**src/rtl/bfm_ahbtoapb4_bridge_if.sv**
```systemverilog
// rtl/bfm_ahbtoapb4_bridge_if.sv - AHB-Lite / APB4 signal bundle for the AHB to APB4 bridge
//
// Purpose: groups the AHB-Lite slave side and the APB4 master side of the
// bridge into one bundle.
//   slave  : the bridge's view (AHB inputs, APB outputs, APB responses in)
//   master : the environment's view (AHB master plus APB slaves)
// Signals:
//   hsel, hwrite, hreadyin, haddr, hwdata, htrans, hsize, hprot : AHB request
//   hrdata, hreadyout, hresp                                    : AHB response
//   psel[NSLOTS], paddr, pwdata, pwrite, penable, pstrb, pprot  : APB request
//   prdata, pready, pslverr                                     : APB response
//   tout                                                        : watchdog pulse
interface bfm_ahbtoapb4_bridge_if #(
  parameter int NSLOTS = 16
);
  logic              hsel;
  logic              hwrite;
  logic              hreadyin;
  logic [31:0]       haddr;
  logic [31:0]       hwdata;
  logic [1:0]        htrans;
  logic [2:0]        hsize;
  logic [3:0]        hprot;
  logic [31:0]       hrdata;
  logic              hreadyout;
  logic              hresp;
  logic [NSLOTS-1:0] psel;
  logic [31:0]       paddr;
  logic [31:0]       pwdata;
  logic              pwrite;
  logic              penable;
  logic [3:0]        pstrb;
  logic [2:0]        pprot;
  logic [31:0]       prdata;
  logic              pready;
  logic              pslverr;
  logic              tout;

  modport slave (
    input  hsel, hwrite, hreadyin, haddr, hwdata, htrans, hsize, hprot,
    output hrdata, hreadyout, hresp,
    output psel, paddr, pwdata, pwrite, penable, pstrb, pprot,
    input  prdata, pready, pslverr,
    output tout
  );

  modport master (
    output hsel, hwrite, hreadyin, haddr, hwdata, htrans, hsize, hprot,
    input  hrdata, hreadyout, hresp,
    input  psel, paddr, pwdata, pwrite, penable, pstrb, pprot,
    output prdata, pready, pslverr,
    input  tout
  );
endinterface

```
**src/rtl/bfm_ahbtoapb4_bridge.sv**
```systemverilog
// rtl/bfm_ahbtoapb4_bridge.sv - parametrised AHB-Lite to APB4 bridge with decode errors and PREADY watchdog
//
// Purpose: converts single AHB-Lite transfers into APB4 SETUP/ACCESS cycles on
// one of NSLOTS one-hot selects, chosen by haddr[SLOT_LSB+3:SLOT_LSB].
// Out-of-range slots and sizes above a word get a two-cycle AHB ERROR without
// any APB cycle; PSLVERR and a stuck PREADY (TIMEOUT != 0) also end in ERROR.
// Ports:
//   hclk    : clock, all state changes on the rising edge
//   hresetn : asynchronous active-low reset
//   bus     : bfm_ahbtoapb4_bridge_if.slave (AHB request/response, APB
//             request/response, tout watchdog pulse)
// Parameters:
//   TPD      : nominal output delay of the BFM; outputs here are cycle-exact
//   NSLOTS   : number of APB slots (1..16)
//   SLOT_LSB : LSB of the 4-bit slot field in haddr (0..28)
//   TIMEOUT  : ACCESS cycles with PREADY low before abort, 0 disables
module bfm_ahbtoapb4_bridge #(
  parameter int TPD      = 1,
  parameter int NSLOTS   = 16,
  parameter int SLOT_LSB = 24,
  parameter int TIMEOUT  = 0
) (
  input  logic                         hclk,
  input  logic                         hresetn,
  bfm_ahbtoapb4_bridge_if.slave        bus
);

  generate
    if (NSLOTS < 1 || NSLOTS > 16 || SLOT_LSB < 0 || SLOT_LSB > 28 ||
        TIMEOUT < 0 || TPD < 0) begin : g_bad_param
      $error("bfm_ahbtoapb4_bridge: parameter out of range");
    end
  endgenerate

  localparam int CW = (TIMEOUT > 1) ? $clog2(TIMEOUT + 1) : 1;

  typedef enum logic [2:0] {
    IDLE,
    SETUP,
    ACCESS,
    ERR1,
    ERR2
  } state_t;

  state_t state, state_nxt;

  // Captured address-phase attributes of the transfer in flight.
  logic [31:0]       addr_q;
  logic              write_q;
  logic [1:0]        size_q;
  logic [1:0]        prot_q;
  logic [3:0]        slot_q;
  logic [31:0]       wdata_q;
  logic [CW-1:0]     wait_q;
  logic              tout_q;

  logic              accept;
  logic              bad_req;
  logic [3:0]        req_slot;
  logic              capture;
  logic              load_wdata;
  logic              wait_inc;
  logic              tout_fire;
  logic [NSLOTS-1:0] psel_dec;
  logic [3:0]        strb;

  // Only NONSEQ/SEQ matters on htrans, and only the data/privileged bits of hprot.
  logic              unused_ok;
  assign unused_ok = &{1'b0, bus.htrans[0], bus.hprot[3:2]};

  assign req_slot = bus.haddr[SLOT_LSB+3:SLOT_LSB];
  assign accept   = bus.hsel & bus.hreadyin & bus.htrans[1];
  assign bad_req  = ({1'b0, req_slot} >= 5'(NSLOTS)) | (bus.hsize > 3'd2);

  assign bus.hrdata = bus.prdata;
  assign bus.tout   = tout_q;

  always_comb begin
    psel_dec = '0;
    for (int i = 0; i < NSLOTS; i++) begin
      psel_dec[i] = (slot_q == 4'(i));
    end
  end

  always_comb begin
    strb = 4'b0000;
    if (write_q) begin
      case (size_q)
        2'd0:    strb = 4'b0001 << addr_q[1:0];
        2'd1:    strb = addr_q[1] ? 4'b1100 : 4'b0011;
        default: strb = 4'b1111;
      endcase
    end
  end

  always_ff @(posedge hclk or negedge hresetn) begin
    if (!hresetn) begin
      state <= IDLE;
    end else begin
      state <= state_nxt;
    end
  end

  always_comb begin
    state_nxt     = state;
    capture       = 1'b0;
    load_wdata    = 1'b0;
    wait_inc      = 1'b0;
    tout_fire     = 1'b0;
    bus.hreadyout = 1'b1;
    bus.hresp     = 1'b0;
    bus.psel      = '0;
    bus.penable   = 1'b0;
    bus.pwrite    = 1'b0;
    bus.paddr     = 32'h0;
    bus.pwdata    = 32'h0;
    bus.pstrb     = 4'b0000;
    bus.pprot     = 3'b000;

    case (state)
      IDLE: begin
        if (accept) begin
          capture   = 1'b1;
          state_nxt = bad_req ? ERR1 : SETUP;
        end
      end

      SETUP: begin
        bus.hreadyout = 1'b0;
        bus.psel      = psel_dec;
        bus.pwrite    = write_q;
        bus.paddr     = addr_q;
        // AHB write data arrives in this cycle; pass it through and hold it for ACCESS.
        bus.pwdata    = bus.hwdata;
        bus.pstrb     = strb;
        bus.pprot     = {~prot_q[0], 1'b1, prot_q[1]};
        load_wdata    = 1'b1;
        state_nxt     = ACCESS;
      end

      ACCESS: begin
        bus.hreadyout = bus.pready & ~bus.pslverr;
        bus.psel      = psel_dec;
        bus.penable   = 1'b1;
        bus.pwrite    = write_q;
        bus.paddr     = addr_q;
        bus.pwdata    = wdata_q;
        bus.pstrb     = strb;
        bus.pprot     = {~prot_q[0], 1'b1, prot_q[1]};
        // PREADY is tested first so a response on the last allowed cycle wins over the watchdog.
        if (bus.pready) begin
          if (bus.pslverr) begin
            state_nxt = ERR1;
          end else if (accept) begin
            capture   = 1'b1;
            state_nxt = bad_req ? ERR1 : SETUP;
          end else begin
            state_nxt = IDLE;
          end
        end else if (TIMEOUT != 0) begin
          if (wait_q == CW'(TIMEOUT - 1)) begin
            tout_fire = 1'b1;
            state_nxt = ERR1;
          end else begin
            wait_inc = 1'b1;
          end
        end
      end

      ERR1: begin
        bus.hreadyout = 1'b0;
        bus.hresp     = 1'b1;
        state_nxt     = ERR2;
      end

      ERR2: begin
        bus.hresp = 1'b1;
        state_nxt = IDLE;
      end

      default: state_nxt = IDLE;
    endcase
  end

  always_ff @(posedge hclk or negedge hresetn) begin
    if (!hresetn) begin
      addr_q  <= 32'h0;
      write_q <= 1'b0;
      size_q  <= 2'd0;
      prot_q  <= 2'd0;
      slot_q  <= 4'd0;
      wdata_q <= 32'h0;
      wait_q  <= '0;
      tout_q  <= 1'b0;
    end else begin
      if (capture) begin
        addr_q  <= bus.haddr;
        write_q <= bus.hwrite;
        size_q  <= bus.hsize[1:0];
        prot_q  <= bus.hprot[1:0];
        slot_q  <= req_slot;
      end
      if (load_wdata) begin
        wdata_q <= bus.hwdata;
      end
      if (state_nxt == SETUP) begin
        wait_q <= '0;
      end else if (wait_inc) begin
        wait_q <= wait_q + CW'(1);
      end
      tout_q <= tout_fire;
    end
  end

endmodule

```
**src/flat_wrapper.sv**
```systemverilog
// flat-port wrapper written by rule: the top's interface ports become plain ports
module bfm_ahbtoapb4_bridge_flat 
#(
  parameter int TPD      = 1,
  parameter int NSLOTS   = 16,
  parameter int SLOT_LSB = 24,
  parameter int TIMEOUT  = 0
)
  (hclk, hresetn, bus_hsel, bus_hwrite, bus_hreadyin, bus_haddr, bus_hwdata, bus_htrans, bus_hsize, bus_hprot, bus_hrdata, bus_hreadyout, bus_hresp, bus_psel, bus_paddr, bus_pwdata, bus_pwrite, bus_penable, bus_pstrb, bus_pprot, bus_prdata, bus_pready, bus_pslverr, bus_tout);
  bfm_ahbtoapb4_bridge_if #(.NSLOTS(NSLOTS)) bus_i ();
  input  logic hclk;
  input  logic hresetn;
  input wire logic [$bits(bus_i.hsel)-1:0] bus_hsel;
  input wire logic [$bits(bus_i.hwrite)-1:0] bus_hwrite;
  input wire logic [$bits(bus_i.hreadyin)-1:0] bus_hreadyin;
  input wire logic [$bits(bus_i.haddr)-1:0] bus_haddr;
  input wire logic [$bits(bus_i.hwdata)-1:0] bus_hwdata;
  input wire logic [$bits(bus_i.htrans)-1:0] bus_htrans;
  input wire logic [$bits(bus_i.hsize)-1:0] bus_hsize;
  input wire logic [$bits(bus_i.hprot)-1:0] bus_hprot;
  output wire logic [$bits(bus_i.hrdata)-1:0] bus_hrdata;
  output wire logic [$bits(bus_i.hreadyout)-1:0] bus_hreadyout;
  output wire logic [$bits(bus_i.hresp)-1:0] bus_hresp;
  output wire logic [$bits(bus_i.psel)-1:0] bus_psel;
  output wire logic [$bits(bus_i.paddr)-1:0] bus_paddr;
  output wire logic [$bits(bus_i.pwdata)-1:0] bus_pwdata;
  output wire logic [$bits(bus_i.pwrite)-1:0] bus_pwrite;
  output wire logic [$bits(bus_i.penable)-1:0] bus_penable;
  output wire logic [$bits(bus_i.pstrb)-1:0] bus_pstrb;
  output wire logic [$bits(bus_i.pprot)-1:0] bus_pprot;
  input wire logic [$bits(bus_i.prdata)-1:0] bus_prdata;
  input wire logic [$bits(bus_i.pready)-1:0] bus_pready;
  input wire logic [$bits(bus_i.pslverr)-1:0] bus_pslverr;
  output wire logic [$bits(bus_i.tout)-1:0] bus_tout;
  assign bus_i.hsel = bus_hsel;
  assign bus_i.hwrite = bus_hwrite;
  assign bus_i.hreadyin = bus_hreadyin;
  assign bus_i.haddr = bus_haddr;
  assign bus_i.hwdata = bus_hwdata;
  assign bus_i.htrans = bus_htrans;
  assign bus_i.hsize = bus_hsize;
  assign bus_i.hprot = bus_hprot;
  assign bus_hrdata = bus_i.hrdata;
  assign bus_hreadyout = bus_i.hreadyout;
  assign bus_hresp = bus_i.hresp;
  assign bus_psel = bus_i.psel;
  assign bus_paddr = bus_i.paddr;
  assign bus_pwdata = bus_i.pwdata;
  assign bus_pwrite = bus_i.pwrite;
  assign bus_penable = bus_i.penable;
  assign bus_pstrb = bus_i.pstrb;
  assign bus_pprot = bus_i.pprot;
  assign bus_i.prdata = bus_prdata;
  assign bus_i.pready = bus_pready;
  assign bus_i.pslverr = bus_pslverr;
  assign bus_tout = bus_i.tout;
  bfm_ahbtoapb4_bridge #(.TPD(TPD), .NSLOTS(NSLOTS), .SLOT_LSB(SLOT_LSB), .TIMEOUT(TIMEOUT)) u_core (.hclk(hclk), .hresetn(hresetn), .bus(bus_i));
endmodule
```
**config.mk**
```make
export PLATFORM = ihp-sg13g2
export DESIGN_NAME = bfm_ahbtoapb4_bridge_flat
export DESIGN_NICKNAME = d
export VERILOG_FILES = /design/src/rtl/bfm_ahbtoapb4_bridge_if.sv /design/src/rtl/bfm_ahbtoapb4_bridge.sv /design/src/flat_wrapper.sv
export SDC_FILE = /design/constraint.sdc
export NUM_CORES = 1
export LEC_CHECK = 0
export CORE_ASPECT_RATIO = 1.75
export CORE_MARGIN = 17
export CORE_UTILIZATION = 57
export CTS_CLUSTER_SIZE = 4
export DETAILED_ROUTE_END_ITERATION = 8
export DONT_BUFFER_PORTS = 1
export GPL_TIMING_DRIVEN = 1
export PLACE_DENSITY = 0.76
export SKIP_CTS_REPAIR_TIMING = 1
export SYNTH_ARGS = -nofsm -noshare
export SYNTH_HDL_FRONTEND = slang
export SYNTH_SLANG_ARGS = --single-unit
```
**constraint.sdc**
```tcl
create_clock -name hclk -period 1.49 [get_ports hclk]
set_input_delay 0.149 -clock hclk [delete_from_list [all_inputs] [get_ports hclk]]
set_output_delay 0.149 -clock hclk [all_outputs]
set_load 0.01 [all_outputs]
```
==> results of run 1 <==
==> kinds of logic (layout without fill, tap and decap cells) <==
group,count (synthesis),after routing,synth area share
flops,72,72,0.528
buf+inv,92,170,0.111
other cells,1,1,0.00109
compound gates,46,46,0.0724
xor+xnor,1,1,0.00217
simple gates,73,73,0.0973
mux,69,69,0.187
==> cell type report <==
cell class              instances  area share
clock buffers                  17      0.0886
tie cells                       1    0.000858
inverters                      39      0.0257
flip-flops and latches         72       0.417
clock inverters                 8     0.00515
repair buffers                106       0.177
multi-input cells             189       0.285
==> path summary, 6_finish.rpt <==
kind | start | end | slack (ns) | cells past startpoint
setup / recovery | u_core.state[0] | bus_pwdata[29] | 0.07 | 6
hold / removal | hresetn | u_core.wdata_q[17] | 0.07 | 1
setup reg to reg | u_core.state[0] | u_core.wdata_q[4] | 0.38 | 5
hold reg to reg | u_core.addr_q[11] | u_core.addr_q[11] | 0.32 | 1
max in group asynchronous | hresetn | u_core.wdata_q[8] | 0.42 | 1
min in group hclk | bus_hsize[2] | u_core.state[1] | 0.12 | 3
==> state kept, by name (all words and copies together), names as in the netlist <==
| register | flops |
|---|---|
| u_core.prot_q | 2 |
| u_core.size_q | 2 |
| u_core.addr_q | 32 |
| u_core.state | 3 |
| u_core.write_q | 1 |
| u_core.wdata_q | 32 |
==> cell usage in the layout (no fill, tap or decap) <==
cell type,instances
sg13g2_dlygate4sd3_1,72
sg13g2_inv_4,1
sg13g2_nor3_1,4
sg13g2_a21o_1,1
sg13g2_and2_2,2
sg13g2_nand3b_1,1
sg13g2_nor2_1,13
sg13g2_nand2_2,2
sg13g2_tielo,1
sg13g2_o21ai_1,4
sg13g2_a22oi_1,32
sg13g2_buf_16,17
sg13g2_and2_1,32
sg13g2_inv_1,46
sg13g2_nand2b_2,1
sg13g2_nand2_1,4
sg13g2_nor4_1,4
sg13g2_xor2_1,1
sg13g2_buf_2,13
sg13g2_buf_1,19
sg13g2_nor2_2,1
sg13g2_nand3_1,2
sg13g2_buf_8,2
sg13g2_a21oi_1,8
sg13g2_or2_1,2
sg13g2_a21oi_2,1
sg13g2_dfrbpq_1,72
sg13g2_mux2_1,69
sg13g2_nand2b_1,4
sg13g2_nor2b_2,1
==> stage by stage <==
stage                     total power [W]  utilization
after CTS                         0.00884        0.632
after global routing              0.00955        0.745
final                             0.00913        0.745
after floorplan                   0.00613            -
after global placement            0.00648        0.562
after detailed placement          0.00656        0.562
==> critical path, cell delays in order (launching register included) <==
cell and delay, ns:
sg13g2_dfrbpq_1 0.23, sg13g2_nor2b_2 0.15, sg13g2_and2_2 0.15, sg13g2_buf_2 0.13, sg13g2_buf_2 0.15, sg13g2_a22oi_1 0.10, sg13g2_inv_1 0.09
==> layer usage <==
layer / track usage / up-vias / part of all wire
Metal1: - / 1372 / -
Metal2: 0.208 / 1380 / 0.53
Metal3: 0.140 / 68 / 0.44
Metal4: 0 / 0 / 0.025
Metal5: 0 / - / 0
==> power by group through the flow <==
| stage | combinational [W] | clock [W] | sequential [W] |
|---|---|---|---|
| after floorplan | 0.00195 | 0 | 0.00418 |
| after global placement | 0.00220 | 0 | 0.00428 |
| after detailed placement | 0.00227 | 0 | 0.00429 |
| after CTS | 0.00226 | 0.00229 | 0.00430 |
| after global routing | 0.00276 | 0.00239 | 0.00440 |
| final | 0.00255 | 0.00226 | 0.00432 |
==> metrics.md, run 1 <==
| Metric | Value |
|---|---|
| Result of the run | `finished with violations` |
| Failing checks | `max-fanout violations` |
| Starting density of the core | `0.589` |
| Die Footprint | `20500 um2` |
| Cell accounting for the most synthesized area | `sg13g2_dfrbpq_1` |
| Multi-input gate area in the final layout | `2410 um2` |
| 1st-pass router iterations | `4` |
| Worst path arrival time | `1.28 ns` |
| Routed length on Metal3 | `6.67 mm` |
| Cells taking the most area after synthesis | `sg13g2_dfrbpq_1, sg13g2_mux2_1, sg13g2_a22oi_1` |
| Instance area after placement | `6380 um2` |
| Clock tree from TritonCTS | `done` |
| Placement row count | `37` |
| Fmax achieved | `0.702 GHz` |
| Buffer type at the clock tree root | `sg13g2_buf_8` |
| Number of antenna repair diodes | `0` |
| Largest clock skew in the final design | `0.00401 ns` |
| Crit end category | `output port` |
| Well-tap cell count | `0` |
| Metal2 Wirelength | `7.95 mm` |
| LEAKAGE | `279 nW` |
| Clock share of power | `0.248` |
| Clock insertion delay at the later pin of the skew report | `0.29 ns` |
| First-pass GRT wire length | `18.7 mm` |
| Overall via count from detail_route | `2820` |
| Slew headroom | `0.689` |
| Total DRC errors in the routed layout | `0` |
| Switching power share of the total | `0.260` |
| Routability cong. | `0.602` |
| P per Cell Area | `1080 nW/um2` |
| Number of buffers between clock root and the deepest sink | `2` |
| Power Internal | `0.00676 W` |
| Setup TNS | `0 ns` |
| Seq pwr share | `0.473` |
| Pin count of the biggest net entering global routing | `73` |
| Die width | `116 um` |
| Post-route cell area | `8460 um2` |
| Combined global-route utilization of all metal layers | `0.0847` |
| Slew at the pin closest to its max-slew limit | `0.780 ns` |
| Critical path peak fanout | `8` |
| Total count of max-transition violations in the final report | `0` |
| Clock period minus worst slack | `1.42 ns` |
| I/O Pins | `236` |
| Critical path required time | `1.34 ns` |
| Netlist area before placement | `6680 um2` |
| Total placed cells including tap cells | `329` |
| Kind of launch point of the worst setup path | `register` |
| Smallest hold slack | `0.0744 ns` |
| Fraction of final layout cells with drive strength greater than 1 | `0.0949` |
| Chip Height | `177 um` |
| Primary FF master, synth | `sg13g2_dfrbpq_1` |
| Peak supply drop | `9.65 mV` |
| Cell types with the highest counts after synthesis | `sg13g2_dfrbpq_1, sg13g2_mux2_1, sg13g2_inv_1` |
| Synth Register Bits | `72` |
| Per-cell routed wire length | `34.7 um` |
| GRT Residual Overflow | `0` |
| CTS buffer count | `17` |
| Synthesized area divided by synthesized cell count | `18.9 um2` |
| Metal4 routed wirelength | `382 um` |
| Drt initial violations | `170` |
| Class of the most critical hold timing path | `in2async` |
| Most numerous cell in the Yosys netlist | `sg13g2_dfrbpq_1` |
| Unique cell type count in the Yosys netlist | `27` |
| Antenna violations before repair | `0` |
| Area of the placeable core | `11300 um2` |
| Share of power burned in combinational logic | `0.279` |
| Type of the setup path with the least slack | `reg2out` |
| Placement Setup Slack | `0.263 ns` |
| ANT nets after route | `0` |
| Area growth from synthesis to final layout | `26.6%` |
| Syn nets | `466` |
| Count of filler cells inserted in the layout | `383` |
| Net switching power figure | `0.00237 W` |
| Post-layout instance count excluding filler cells | `432` |
| Detail Placement HPWL | `10.0 mm` |
| Pins over their fanout limit | `3` |
| Clock-pin slew on the worst setup and hold paths | `0.03 ns` |
| Area used by sequential logic in the layout | `3530 um2` |
| Number of nets in the layout | `538` |
| Final WS setup | `0.0659 ns` |
| Final Hold Vio Count | `0` |
| Port-buffer cells | `0` |
| H-tree depth | `4` |
| Seq/Total Area, Yosys | `0.528` |
| Synthesized netlist cell count | `354` |
| Fraction of synthesized cell area taken by the top area cell type | `0.528` |
| Number of sinks driven by the clock tree | `72` |
| Via count of the first global-routing pass | `2540` |
| Number of endpoints failing setup at the final stage | `0` |
| Overall routed net length | `15.0 mm` |
| Number of maximum-capacitance violations | `0` |
| Average via count per standard cell | `6.53` |
| Number of warnings reported in the yosys synthesis log | `1` |
| Final worst path period share | `0.956` |
Power figures use the tool's default switching activity.
==> run 2, diff against run 1 <==
CORE_ASPECT_RATIO = not set   (was 1.75)
==> run 2 against run 1 <==
The run still ends with max-fanout violations unresolved. Clock power decreased by 40%. Core utilization decreased by 2.1 points. Flip-flop and latch count unchanged. Fmax decreased by 2.6%. Cell area decreased by 2.6%. Global-route usage decreased by 0.36 points. Largest power group unchanged. Highest routed layer is now Metal5.
==> metrics.md, run 2 (synthesis results as in run 1) <==
| Metric | Value |
|---|---|
| Antenna violations before repair | `0` |
| Total count of max-transition violations in the final report | `0` |
| Metal4 track demand over resource | `0` |
| Placement row count | `28` |
| Largest registers | `u_core.addr_q (32), u_core.wdata_q (32), u_core.state (3)` |
| Peak supply drop | `11.5 mV` |
| Overall routed net length | `15.3 mm` |
| Number of sinks driven by the clock tree | `72` |
| Number of antenna repair diodes | `0` |
| Chip Height | `142 um` |
| Result of the run | `finished with violations` |
| Worst Path Buf+Inv | `5` |
| Total placed cells including tap cells | `331` |
| Kind of launch point of the worst setup path | `register` |
| Number of endpoints failing setup at the final stage | `0` |
| Slew at the pin closest to its max-slew limit | `0.298 ns` |
| Routability cong. | `0.530` |
| I/O Pins | `236` |
| Setup repair after global routing missed its margin | `true` |
| LEAKAGE | `282 nW` |
| Area growth from synthesis to final layout | `23.4%` |
| Critical path required time | `1.34 ns` |
| Class of the most critical hold timing path | `in2reg` |
| Starting density of the core | `0.587` |
| Number of nets in the layout | `543` |
| Die Footprint | `20200 um2` |
| GRT Residual Overflow | `0` |
| Port-buffer cells | `0` |
| Clock insertion delay at the later pin of the skew report | `0.33 ns` |
| Number of maximum-capacitance violations | `0` |
| Clock-pin slew on the worst setup and hold paths | `0.03 ns` |
| Overall via count from detail_route | `2833` |
| H-tree depth | `4` |
| Ordered list of cells on the worst path | `buf_2 -> inv_1 -> and2_2 -> buf_2 -> buf_1 -> a22oi_1 -> inv_1` |
| Pins over their fanout limit | `3` |
| P per Cell Area | `1000 nW/um2` |
| Most frequent standard cell in the layout excluding fill and tap cells | `sg13g2_dlygate4sd3_1` |
| 1st-pass router iterations | `4` |
| Highest-delay cell along the critical path | `sg13g2_dfrbpq_1` |
| Fraction of final layout cells with drive strength greater than 1 | `0.110` |
| Number of buffers between clock root and the deepest sink | `2` |
| Family of cells with the greatest summed delay on the critical path | `buffers and inverters` |
| CTS buffer count | `17` |
| Well-tap cell count | `0` |
| Type of the setup path with the least slack | `reg2out` |
| Average via count per standard cell | `6.48` |
| Leading cell types in the layout, fill and taps excluded | `sg13g2_dlygate4sd3_1, sg13g2_dfrbpq_1, sg13g2_mux2_1` |
| Metal3 usage in global routing | `0.137` |
| Per-cell routed wire length | `35.0 um` |
| Final Hold Vio Count | `0` |
| Delay contributed by the slowest stage of the critical path | `0.18 ns` |
| Largest clock skew in the final design | `0.00247 ns` |
| Combined global-route utilization of all metal layers | `0.0811` |
| Area of the placeable core | `11400 um2` |
| Post-layout instance count excluding filler cells | `437` |
| Clock tree from TritonCTS | `done` |
| Crit end category | `output port` |
| Final worst path period share | `0.982` |
| ANT nets after route | `0` |
| Failing checks | `max-fanout violations` |
| Detail Placement HPWL | `9.68 mm` |
| Pin count of the biggest net entering global routing | `73` |
| Worst path arrival time | `1.31 ns` |
| Total Power | `0.00825 W` |
| Drt initial violations | `238` |
| Critical path peak fanout | `8` |
| Via count of the first global-routing pass | `2440` |
| Fmax achieved | `0.684 GHz` |
| Die width | `142 um` |
| Smallest hold slack | `0.0815 ns` |
| Routing usage on Metal2 | `0.193` |
| Most crowded layer after global routing | `Metal2` |
| First-pass GRT wire length | `17.8 mm` |
| Buffer type at the clock tree root | `sg13g2_buf_4` |
| Total DRC errors in the routed layout | `0` |
| Clock period minus worst slack | `1.46 ns` |
| Slew headroom | `0.881` |
run 2: cell count changes in the layout (fill, tap and decap cells not counted), sizes merged:
cell and delta:
buf +3, dlygate4sd3 +2
run 2: final cells by class:
| cell class | instances | area, um2 |
|---|---|---|
| Sequential cell | 72 | 3530 |
| Fill cell | 422 | 3140 |
| Multi-Input combinational cell | 189 | 2420 |
| Timing Repair Buffer | 111 | 1630 |
| Clock buffer | 17 | 392 |
| Inverter | 39 | 218 |
| Clock inverter | 8 | 43.5 |
| Tie cell | 1 | 7.26 |
run 2: final timing paths:
| path | from | end | slack [ns] | depth (start not counted) |
|---|---|---|---|---|
| max reg2reg | u_core.state[2] | u_core.addr_q[4] | 0.35 | 5 |
| min reg2reg | u_core.addr_q[18] | u_core.addr_q[18] | 0.32 | 1 |
| min | bus_hsize[2] | u_core.state[1] | 0.08 | 3 |
| min in group asynchronous | hresetn | u_core.wdata_q[26] | 0.48 | 2 |
| max | u_core.state[1] | bus_pwdata[31] | 0.03 | 7 |
| max in group asynchronous | hresetn | u_core.wdata_q[21] | 0.54 | 3 |
run 2: worst reg2reg max path: cells and delay by family, from the launching register on:
kind	cells	stage delay [ns]
multiplexers	1	0.18
flip-flops	1	0.22
buffers and inverters	2	0.30
AND/OR/NAND/NOR	2	0.32
run 2: metrics by stage:
stage / instance area (um2) / setup TNS, ns / setup WS (ns) / utilization
final: 8240 / 0 / 0.0275 / 0.724
after global routing: 8240 / -1.22 / -0.0815 / 0.724
after CTS: 6850 / -3.68 / -0.130 / 0.602
after detailed placement: 6420 / 0 / 0.253 / 0.564
after global placement: 6420 / 0 / 0.286 / 0.564
after floorplan: 6680 / 0 / 0.546 / -
run 2: power breakdown:
| group | switching (W) | internal, W |
|---|---|---|
| Sequential | 0.000384 | 0.00392 |
| Combinational | 0.00136 | 0.00123 |
| Clock | 0.000522 | 0.000824 |
| Total | 0.00227 | 0.00598 |
run 2: routing by layer:
metal | routed length (um) | up-vias
Metal1 | - | 1380
Metal2 | 8280 | 1394
Metal3 | 6580 | 57
Metal4 | 362 | 2
Metal5 | 69 | -
